==> config.mk <==
export PLATFORM = asap7
export DESIGN_NAME = fetch_ctrl_flat
export DESIGN_NICKNAME = d
export VERILOG_FILES = /design/src/rtl/fetch_ctrl_if.sv /design/src/rtl/fetch_ctrl.sv /design/src/flat_wrapper.sv
export SDC_FILE = /design/constraint.sdc
export NUM_CORES = 1
export LEC_CHECK = 0
export BUFFER_PORTS_ARGS = -buffer_cell BUFx2_ASAP7_75t_R
export CELL_PAD_IN_SITES_DETAIL_PLACEMENT = 0
export CELL_PAD_IN_SITES_GLOBAL_PLACEMENT = 1
export CORE_MARGIN = 1
export CORE_UTILIZATION = 30
export CORNER = WC
export DETAILED_ROUTE_END_ITERATION = 10
export PLACE_DENSITY_LB_ADDON = 0.2
export SYNTH_ARGS = -nofsm -noshare
export SYNTH_HDL_FRONTEND = slang
export SYNTH_SLANG_ARGS = --single-unit
==> constraint.sdc <==
# times in ps, capacitances in fF
create_clock -name clk -period 1330 [get_ports clk]
set_input_delay 66.5 -clock clk [delete_from_list [all_inputs] [get_ports clk]]
set_output_delay 66.5 -clock clk [all_outputs]
set_load 1 [all_outputs]
==> src/rtl/fetch_ctrl_if.sv <==
// Hazard/redirect inputs and PC-select/stall/flush outputs between the
// pipeline and the fetch controller.
interface fetch_ctrl_if #(
   parameter int CNT_W = 16
);
   logic             load_use;
   logic             call_ex;
   logic             branch_ex;
   logic             ret_id;
   logic             ret_mem;
   logic             halt_id;
   logic             stall;
   logic             Call;
   logic             Branch;
   logic             Ret;
   logic             stall_ifid;
   logic             bubble_idex;
   logic             flush_ifid;
   logic             flush_idex;
   logic             halted;
   logic [CNT_W-1:0] stall_count;

   modport master (
      output load_use, call_ex, branch_ex, ret_id, ret_mem, halt_id,
      input  stall, Call, Branch, Ret, stall_ifid, bubble_idex,
             flush_ifid, flush_idex, halted, stall_count
   );

   modport slave (
      input  load_use, call_ex, branch_ex, ret_id, ret_mem, halt_id,
      output stall, Call, Branch, Ret, stall_ifid, bubble_idex,
             flush_ifid, flush_idex, halted, stall_count
   );
endinterface

==> src/rtl/fetch_ctrl.sv <==
// Front-end controller: one-hot PC-source select, load-use/return/halt stall
// and flush sequencing, plus a saturating stall-cycle counter.
module fetch_ctrl #(
   parameter int LU_CYCLES    = 1,
   parameter int DRAIN_CYCLES = 3,
   parameter int CNT_W        = 16
) (
   input logic         clk,
   input logic         rst,
   fetch_ctrl_if.slave bus
);

   typedef enum logic [2:0] {
      RUN,
      LU_STALL,
      RET_WAIT,
      DRAIN,
      HALTED
   } state_t;

   state_t           state_reg, state_next;
   logic [3:0]       cnt_reg, cnt_next;
   logic [CNT_W-1:0] stall_count_reg;

   logic stall_c, call_c, branch_c, ret_c;
   logic stall_ifid_c, bubble_idex_c, flush_ifid_c, flush_idex_c, halted_c;

   always_comb begin
      state_next    = state_reg;
      cnt_next      = cnt_reg;
      stall_c       = 1'b0;
      call_c        = 1'b0;
      branch_c      = 1'b0;
      ret_c         = 1'b0;
      stall_ifid_c  = 1'b0;
      bubble_idex_c = 1'b0;
      flush_ifid_c  = 1'b0;
      flush_idex_c  = 1'b0;
      halted_c      = 1'b0;

      // A resolved redirect in EX squashes everything younger, so any
      // same-cycle ID/hazard request is wrong-path and dropped.
      if (state_reg != HALTED && (bus.call_ex || bus.branch_ex)) begin
         call_c       = bus.call_ex;
         branch_c     = ~bus.call_ex & bus.branch_ex;
         flush_ifid_c = 1'b1;
         flush_idex_c = 1'b1;
         state_next   = RUN;
         cnt_next     = 4'd0;
      end else begin
         case (state_reg)
            RUN: begin
               if (bus.ret_mem) begin
                  ret_c        = 1'b1;
                  flush_ifid_c = 1'b1;
                  flush_idex_c = 1'b1;
               end else if (bus.ret_id) begin
                  stall_c      = 1'b1;
                  flush_ifid_c = 1'b1;
                  state_next   = RET_WAIT;
               end else if (bus.halt_id) begin
                  stall_c      = 1'b1;
                  flush_ifid_c = 1'b1;
                  cnt_next     = 4'(DRAIN_CYCLES - 1);
                  state_next   = (DRAIN_CYCLES == 1) ? HALTED : DRAIN;
               end else if (bus.load_use) begin
                  stall_c       = 1'b1;
                  stall_ifid_c  = 1'b1;
                  bubble_idex_c = 1'b1;
                  if (LU_CYCLES > 1) begin
                     cnt_next   = 4'(LU_CYCLES - 1);
                     state_next = LU_STALL;
                  end
               end
            end
            LU_STALL: begin
               stall_c       = 1'b1;
               stall_ifid_c  = 1'b1;
               bubble_idex_c = 1'b1;
               cnt_next      = cnt_reg - 4'd1;
               if (cnt_reg == 4'd1) state_next = RUN;
            end
            RET_WAIT: begin
               flush_ifid_c = 1'b1;
               if (bus.ret_mem) begin
                  ret_c        = 1'b1;
                  flush_idex_c = 1'b1;
                  state_next   = RUN;
               end else begin
                  stall_c = 1'b1;
               end
            end
            DRAIN: begin
               stall_c      = 1'b1;
               flush_ifid_c = 1'b1;
               cnt_next     = cnt_reg - 4'd1;
               if (cnt_reg == 4'd1) state_next = HALTED;
            end
            HALTED: begin
               stall_c  = 1'b1;
               halted_c = 1'b1;
            end
            default: begin
               state_next = RUN;
               cnt_next   = 4'd0;
            end
         endcase
      end
   end

   always_ff @(posedge clk or posedge rst) begin
      if (rst) begin
         state_reg       <= RUN;
         cnt_reg         <= 4'd0;
         stall_count_reg <= '0;
      end else begin
         state_reg <= state_next;
         cnt_reg   <= cnt_next;
         if (stall_c && state_reg != HALTED && stall_count_reg != {CNT_W{1'b1}})
            stall_count_reg <= stall_count_reg + CNT_W'(1);
      end
   end

   // Outputs are Mealy; reset must silence them without waiting for a clock.
   assign bus.stall       = stall_c       & ~rst;
   assign bus.Call        = call_c        & ~rst;
   assign bus.Branch      = branch_c      & ~rst;
   assign bus.Ret         = ret_c         & ~rst;
   assign bus.stall_ifid  = stall_ifid_c  & ~rst;
   assign bus.bubble_idex = bubble_idex_c & ~rst;
   assign bus.flush_ifid  = flush_ifid_c  & ~rst;
   assign bus.flush_idex  = flush_idex_c  & ~rst;
   assign bus.halted      = halted_c      & ~rst;
   assign bus.stall_count = stall_count_reg;

endmodule

==> src/flat_wrapper.sv <==
// flat-port wrapper written by rule: the top's interface ports become plain ports
module fetch_ctrl_flat 
#(
   parameter int LU_CYCLES    = 1,
   parameter int DRAIN_CYCLES = 3,
   parameter int CNT_W        = 16
)
  (clk, rst, bus_load_use, bus_call_ex, bus_branch_ex, bus_ret_id, bus_ret_mem, bus_halt_id, bus_stall, bus_Call, bus_Branch, bus_Ret, bus_stall_ifid, bus_bubble_idex, bus_flush_ifid, bus_flush_idex, bus_halted, bus_stall_count);
  fetch_ctrl_if #(.CNT_W(CNT_W)) bus_i ();
  input logic clk;
  input logic rst;
  input wire logic [$bits(bus_i.load_use)-1:0] bus_load_use;
  input wire logic [$bits(bus_i.call_ex)-1:0] bus_call_ex;
  input wire logic [$bits(bus_i.branch_ex)-1:0] bus_branch_ex;
  input wire logic [$bits(bus_i.ret_id)-1:0] bus_ret_id;
  input wire logic [$bits(bus_i.ret_mem)-1:0] bus_ret_mem;
  input wire logic [$bits(bus_i.halt_id)-1:0] bus_halt_id;
  output wire logic [$bits(bus_i.stall)-1:0] bus_stall;
  output wire logic [$bits(bus_i.Call)-1:0] bus_Call;
  output wire logic [$bits(bus_i.Branch)-1:0] bus_Branch;
  output wire logic [$bits(bus_i.Ret)-1:0] bus_Ret;
  output wire logic [$bits(bus_i.stall_ifid)-1:0] bus_stall_ifid;
  output wire logic [$bits(bus_i.bubble_idex)-1:0] bus_bubble_idex;
  output wire logic [$bits(bus_i.flush_ifid)-1:0] bus_flush_ifid;
  output wire logic [$bits(bus_i.flush_idex)-1:0] bus_flush_idex;
  output wire logic [$bits(bus_i.halted)-1:0] bus_halted;
  output wire logic [$bits(bus_i.stall_count)-1:0] bus_stall_count;
  assign bus_i.load_use = bus_load_use;
  assign bus_i.call_ex = bus_call_ex;
  assign bus_i.branch_ex = bus_branch_ex;
  assign bus_i.ret_id = bus_ret_id;
  assign bus_i.ret_mem = bus_ret_mem;
  assign bus_i.halt_id = bus_halt_id;
  assign bus_stall = bus_i.stall;
  assign bus_Call = bus_i.Call;
  assign bus_Branch = bus_i.Branch;
  assign bus_Ret = bus_i.Ret;
  assign bus_stall_ifid = bus_i.stall_ifid;
  assign bus_bubble_idex = bus_i.bubble_idex;
  assign bus_flush_ifid = bus_i.flush_ifid;
  assign bus_flush_idex = bus_i.flush_idex;
  assign bus_halted = bus_i.halted;
  assign bus_stall_count = bus_i.stall_count;
  fetch_ctrl #(.LU_CYCLES(LU_CYCLES), .DRAIN_CYCLES(DRAIN_CYCLES), .CNT_W(CNT_W)) u_core (.clk(clk), .rst(rst), .bus(bus_i));
endmodule
======== Word-level counts from Yosys, hierarchy flattened ========
Cells that the tools add are included.
cells by class
  multiplexer cells ....................... 38
  shift operators ......................... 0
  bitwise operators ....................... 11
  add/subtract/negate cells ............... 2
  multipliers ............................. 0
  order comparisons ....................... 0
  eq/ne operators ......................... 16
  reductions and logical operators ........ 12
  div/mod/pow operators ................... 0
operator list
  cell                     number
  $mux W1                  22
  $mux W3                  7
  $add A16 B1 Y16 const B  1
  $mux W4                  4
  $ne A16 B16 Y1 const B   1
  $pmux W3 S5              1
  $ne A3 B2 Y1 const B     4
  $pmux W4 S3              1
  $and A1 B1 Y1            9
  $reduce_or A2 Y1         4
  $eq A3 B2 Y1 const B     2
  $ne A3 B1 Y1 const B     2
  $reduce_and A6 Y1        1
  $eq A4 B1 Y1 const B     1
  $ne A2 B1 Y1 const B     2
  $ne A4 B3 Y1 const B     1
  $pmux W1 S2              2
  $reduce_and A4 Y1        1
  $sub A4 B1 Y4 const B    1
  $eq A3 B1 Y1 const B     1
  $eq A3 B3 Y1 const B     1
  $logic_and A1 B1 Y1      3
  $logic_not A3 Y1         1
  $ne A3 B3 Y1 const B     1
  4 further kinds          5
storage, ports and cells
  word-level logic and storage cells ...... 82
  flip-flop bits (word level) ............. 23
  bits in writable memories ............... 0
  output and inout port bits .............. 25
  memories kept ........................... 0
  ROM bits ................................ 0
  bits in latches ......................... 0
  bits of input ports ..................... 8

======== Logic depth before layout (Yosys ltp) ========
Gate-level depths: netlist of run 1.
  word-level depth ........................ 8
  depth in mapped cells ................... 7
  depth with buffers taken out ............ 5

======== Worst setup path before layout of run 1 ========
OpenSTA, ideal clock, no wires.
  path kind ............................... flip-flop to flip-flop
  start point ............................. register u_core.stall_count_reg[0] (netlist: u_core.bus.stall_count[0])
  end point ............................... register u_core.stall_count_reg[10] (netlist: u_core.bus.stall_count[10])
  period minus slack after synthesis ...... 472.5 ps
  data required time ...................... 1292.3 ps
  arrival ................................. 434.8 ps
  stages on the path, launching flop included .. 6
  setup slack ............................. 857.5 ps
  buffers on the path ..................... 0
  library setup time ...................... 37.7 ps
  cells stage by stage .................... DFFASRHQNx1 -> OR5x2 -> OR5x1 -> NOR2x2 -> OR5x2 -> XNOR2x1
between the ends
  cells in the longest elaborated chain, start to end .. 2
  elaborated cells between the ends (all ways) .. 3
  classes of those cells .................. 1 x add/sub; 1 x eq/ne; 1 x reduce/logical
RTL lines
  element                                                  line               RTL
  start, declared                                          fetch_ctrl.sv:23   logic [CNT_W-1:0] stall_count_reg;
  start signal, assigned                                   fetch_ctrl.sv:120  stall_count_reg <= stall_count_reg + CNT_W'(1);
  branches (longest 2 deep; another with $add A16 B1 Y16)  n/a
Several ways; the timed one is not identified.
A chain may end at the register's enable or synchronous reset.

======== Worst setup path in the final report of run 1 ========
  start point ............................. register u_core.state_reg[0]
  end point ............................... output port bus_stall
between the ends
  cells in the longest elaborated chain, start to end .. 5
  elaborated cells between the ends (all ways) .. 11
  classes of those cells .................. 5 x eq/ne; 2 x mux; 1 x bitwise; 3 x reduce/logical
RTL lines
  element                               line                RTL
  start, declared                       fetch_ctrl.sv:21    state_t state_reg, state_next;
  start signal, assigned                fetch_ctrl.sv:117   state_reg <= state_next;
  $eq A3 B3 Y1 (tied with other cells)  fetch_ctrl.sv:51    case (state_reg)
  $reduce_or A3 Y1 (no line)            n/a
  $pmux W1 S3                           fetch_ctrl.sv:51
  $mux W1 *                             fetch_ctrl.sv:43    if (state_reg != HALTED && (bus.call_ex || bus.branch_ex)) begin
  $and A1 B1 Y1 *                       fetch_ctrl.sv:125   assign bus.stall = stall_c & ~rst;
  end, declared                         flat_wrapper.sv:18  output wire logic [$bits(bus_i.stall)-1:0] bus_stall;
Every way passes the cells marked *; elsewhere a longest branch is shown, timed or not.

==> out/qor.csv, run 1 <==
metric,value,unit
status,"finished, final reports clean",
cap_violations,0,
min_path_type,in2async,
drive_above_1_share,33.8,%
maxSlewViolCount,0,
ys_async_sr_fraction,100,%
dp.cells,266,
syn_inst,156,
drc,0,
setup_viol,0,
postCtsSetupRepairBufs,0,
synth_area,21.2,um^2
grt_max_degree,31,
num_antenna_cells,0,
crit_fanout,17,
final_common_cell,BUFx2,
m3WireLength,177,um
worst_slack,738,ps
htreeDepth,1,
gp_congestion,0.522,
wl_per_cell,1.48,um
grt_usage,4.56,%
cts_buffers,3,
final_cell_mix,"36 x BUFx2, 30 x INVx1, 23 x DFFASRHQNx1, 23 x TIEHIx1",
fin_area,26.2,um^2
clock_sinks,23,
clock-skew-final,7.08,ps
initial_core_util,31.2,%
via_count,1527,
drt-total-wl,399,um
dieWidth,10.4,um
fin_util,38.6,%
post_cts_resized,0,
wl_m2,181,um
die-area,108,um^2
power.density,1910,nW/um^2
grt_pass1_wl,653,um
insertion_delay,71,ps
tritoncts,built,
leakage,264,nW
largest_register_ffs,16,
worstMarginPinSlew,194,ps
cp_data_required_time,1264,ps
clockRootBuffer,BUFx2,
path_class,reg2out,
clkSlewWorstSetupHoldPaths,59,ps
setup-tns-final,0,ps
hpwl,306,um
finalHoldViolations,0,
cp_slowest_cell,DFFASRHQNx1,
whs,34.3,ps
syn_avg_cell_area,0.136,um^2
instances_no_fill,270,
vdd.ir_drop.worst,0.503,mV
worstPathCellList,"INVx1, OR5x1, NAND2x1, AOI21x1, BUFx2",
synthToLayoutAreaGrowth,23.7,%
fmax,1690,MHz
yosysSeqAreaShare,41.2,%
initialDrtViolationCount,16,
critPathCaptureType,primary output,
finalPower,0.0501,mW
min_period,592,ps
rsz0062_at_grt,false,
portBuffers,32,
ant_nets,0,
ys_warn_count,1,
fin_crit_sh,44.5,%
timing.slew.headroom,39.3,%
final_nets,219,
core,67.8,um^2
vias_per_cell,5.66,
clock_path_buffers,2,
pre_cts_slack,819,ps
cpPeakStageDelay,138,ps
io_pins,33,
synth_cell_types,29,
rows,30,
synth_ff_type,DFFASRHQNx1,
grt_pass1_vias,1444,
fill_cells,363,
wl_m4,22,um
place_area,25.9,um^2
critPathLaunchType,flip-flop,
critPathArrivalTime,526,ps
postCtsHoldBufs,0,
ys_seq_elements,23,
first_pass_iters,2,
fp.dieH,10.4,um
overflow,0,
## final timing paths
| check | depth (start not counted) | startpoint | slack (ps) | to |
|---|---|---|---|---|
| setup / recovery | 5 | u_core.state_reg[0] | 738 | bus_stall |
| hold / removal | 2 | rst | 34 | u_core.bus.stall_count[1] |
| setup reg to reg | 5 | u_core.state_reg[0] | 818 | u_core.bus.stall_count[7] |
| hold reg to reg | 1 | u_core.bus.stall_count[15] | 93 | u_core.bus.stall_count[15] |
| max in group asynchronous | 2 | rst | 1247 | u_core.bus.stall_count[5] |
| min in group clk | 4 | bus_ret_id | 38 | u_core.state_reg[0] |
## per-layer routing
layer	global-route usage [%]	vias to the layer above	share of wire, %
M1	-	622	-
M2	11.0	829	45
M3	7.90	55	44
M4	2.00	21	5.5
M5	1.58	0	4.5
M6	0	0	0
M7	0	-	0
## kinds of logic after synthesis
group	Yosys count	synth area share, %
simple gates	54	25.0
buf+inv	35	7.98
compound gates	31	16.4
flops	23	41.2
xor+xnor	12	9.22
other cells	1	0.206
## cell type report
type | count | area (um^2) | area share (%)
multi-input cells | 97 | 10.7 | 41.0
flip-flops and latches | 23 | 8.72 | 33.3
repair buffers | 32 | 2.33 | 8.90
well taps | 60 | 1.75 | 6.68
inverters | 31 | 1.37 | 5.23
tie cells | 23 | 1.01 | 3.84
clock buffers | 4 | 0.292 | 1.11
## Yosys cell counts, types with 2 or more instances
cell type / n / area [um^2]
OR5x1: 2 / 0.233
AND2x2: 5 / 0.437
AO32x1: 2 / 0.233
AO21x1: 8 / 0.700
NOR2x1: 3 / 0.262
OR4x1: 5 / 0.510
BUFx2: 3 / 0.219
AOI21x1: 4 / 0.467
XNOR2x2: 10 / 1.60
NAND2x1: 5 / 0.437
OA211x2: 3 / 0.350
OR3x1: 9 / 0.787
AND4x1: 3 / 0.306
XNOR2x1: 2 / 0.350
OR5x2: 3 / 0.394
OA21x2: 5 / 0.510
AND3x1: 10 / 0.875
OR4x2: 6 / 0.700
DFFASRHQNx1: 23 / 8.72
OAI21x1: 6 / 0.700
INVx1: 31 / 1.36
## worst max-delay path, delay by kind of cell, from the launching register on
kind | cells | cell delay, ps
flip-flops | 1 | 138
AND/OR/NAND/NOR | 2 | 173
buffers and inverters | 2 | 102
AO/OA/AOI/OAI | 1 | 38
## where the power goes
| group | total [mW] | internal [mW] | switching (mW) |
|---|---|---|---|
| clock | 0.00700 | 0.00239 | 0.00460 |
| combinational | 0.0230 | 0.0111 | 0.0117 |
| sequential | 0.0201 | 0.0161 | 0.00399 |
No activity file was read; power rests on OpenSTA's default activity.
==> inputs of run 2 (changes only) <==
- ABC_AREA: unset -> 1
- clock period: 1330 -> 546 ps (I/O delays scaled with it)
==> run 2 against run 1 <==
  * Clock skew up 1.4 ps
  * Register-to-register slack got worse by 740 ps
  * Critical endpoint is now bus_bubble_idex
  * Critical path depth is 1 higher
  * Global-route usage hardly changed
  * Final area is 19% higher
  * Synthesized cell count is 30% higher
  * Wire length increased by 14%
  * Die area grew 17%
  * Clock-buffer cell count is the same
  * Total power rose to 2.9 times the previous value
  * Cell count grew 20%
==> out/qor.csv, run 2 <==
metric,value,unit
setup-tns-final,0,ps
postCtsSetupRepairBufs,0,
syn_inst,203,
ys_warn_count,1,
whs,15.8,ps
grt_max_degree,29,
clkSlewWorstSetupHoldPaths,63,ps
overflow,0,
drive_above_1_share,28.6,%
tritoncts,built,
crit_fanout,7,
drt-total-wl,453,um
syn_avg_cell_area,0.127,um^2
htreeDepth,1,
final_cell_mix,"37 x BUFx2, 31 x INVx1, 30 x NAND2x1",
power.density,4680,nW/um^2
cap_violations,0,
fin_util,38.0,%
clock_path_buffers,2,
fp.dieH,11.3,um
initial_core_util,31.4,%
yosysMostFrequentCell,INVx1,
rsz0062_at_grt,false,
gr-usage-m3,9.27,%
synthToLayoutAreaGrowth,21.0,%
path_class,reg2out,
wl_per_cell,1.39,um
largest_register_ffs,16,
worst_slack,40.0,ps
drc,0,
wl_m2,180,um
ant_nets,0,
worstMarginPinSlew,184,ps
clock_sinks,23,
maxSlewViolCount,0,
place_area,30.5,um^2
finalHoldViolations,0,
timing.slew.headroom,42.6,%
initialDrtViolationCount,18,
clockRootBuffer,BUFx2,
final_common_cell,BUFx2,
setup_viol,0,
ys_seq_elements,23,
synth_cell_types,28,
die-area,127,um^2
num_antenna_cells,0,
grt_usage,4.56,%
critPathLaunchType,flip-flop,
fin_crit_sh,92.7,%
fill_cells,457,
vdd.ir_drop.worst,1.19,mV
via_count,1781,
leakage,320,nW
portBuffers,32,
yosys-top-cells-area,"DFFASRHQNx1 34%, NAND2x1 10%, OAI21x1 10%, NOR2x1 7.8%, XOR2x2 6.9%",
final_nets,268,
ys_async_sr_fraction,100,%
yosysSeqAreaShare,33.9,%
cts_buffers,3,
yosysTopAreaCell,DFFASRHQNx1,
first_pass_iters,2,
m4_usage,1.29,%
cp_data_required_time,519,ps
gp_congestion,0.533,
busiest_layer,M2,
m3WireLength,221,um
grt_pass1_wl,751,um
io_pins,33,
core,81.8,um^2
pre_cts_slack,81.0,ps
rows,33,
clock-skew-final,8.46,ps
vias_per_cell,5.48,
synth_area,25.7,um^2
finalPower,0.146,mW
fin_area,31.1,um^2
dieWidth,11.3,um
hpwl,372,um
min_period,506,ps
min_path_type,in2reg,
grt_pass1_vias,1663,
gr-usage-m2,10.1,%
critPathArrivalTime,479,ps
instances_no_fill,325,
wl_m4,38,um
dp.cells,319,
yosys.area.top_type_share,33.9,%
ys_top_cells_by_count,"32 x INVx1, 30 x NAND2x1, 23 x DFFASRHQNx1, 23 x NOR2x1, 22 x OAI21x1",
insertion_delay,73,ps
synth_ff_type,DFFASRHQNx1,
fmax,1980,MHz
critPathCaptureType,primary output,
status,"finished, final reports clean",
run 2: cell types whose count changed after synthesis, moves of 7 or more:
cell and delta:
XOR2x2 +11, NAND2x1 +25, OAI21x1 +16, XNOR2x2 -10, NOR2x1 +20, OR3x1 -7
run 2: cells by family (layout without fill, tap and decap cells):
kind of cell           Yosys count  after routing  share of synthesized area (%)
other                            1             23                          0.170
AND/OR/NAND/NOR                 81             81                           30.5
flip-flops                      23             23                           33.9
buffers and inverters           42             76                           8.67
AO/OA/AOI/OAI                   45             45                           19.9
XOR/XNOR                        11             11                           6.86
run 2: layout make-up:
| type | instances | area [um^2] | area share, % |
|---|---|---|---|
| Inverter | 37 | 1.72 | 5.53 |
| Clock buffer | 4 | 0.423 | 1.36 |
| Multi-Input combinational cell | 137 | 14.7 | 47.3 |
| Sequential cell | 23 | 8.72 | 28.0 |
| Tie cell | 23 | 1.01 | 3.23 |
| Timing Repair Buffer | 35 | 2.60 | 8.34 |
| Tap cell | 66 | 1.92 | 6.19 |
run 2: worst max-delay path, cell delays in order (launching register included):
cell and delay [ps]:
DFFASRHQNx1 146, INVx1 26, AND3x1 68, NOR2x1 54, NOR2x1 33, OA211x2 48, BUFx2 30
run 2: worst paths after layout:
check	endpoint	from	slack (ps)	cells after the start
worst max register to register	u_core.bus.stall_count[11]	u_core.state_reg[0]	81	10
worst min-delay path	u_core.state_reg[0]	bus_ret_id	16	4
worst min register to register	u_core.bus.stall_count[8]	u_core.bus.stall_count[8]	86	1
min in group asynchronous	u_core.bus.stall_count[9]	rst	20	3
max in group asynchronous	u_core.bus.stall_count[7]	rst	479	3
worst max-delay path	bus_bubble_idex	u_core.state_reg[2]	40	6
run 2: layer usage:
layer | share of wire, % | up-vias
M6 | 0 | 0
M5 | 2.9 | 0
M2 | 40 | 966
M4 | 8.4 | 18
M7 | 0 | -
M3 | 49 | 76
M1 | - | 721
run 2: report_power, final:
part,leakage (nW),internal [mW],total [mW],switching (mW)
registers,47.1,0.0418,0.0565,0.0147
clock network,7.07,0.0105,0.0224,0.0119
logic,266,0.0326,0.0668,0.0339
run 2: repair_timing:
action / CTS / global route
hold endpoints to repair: 24 / 0
hold buffers: 2 / 0
resized for setup: 0 / 0
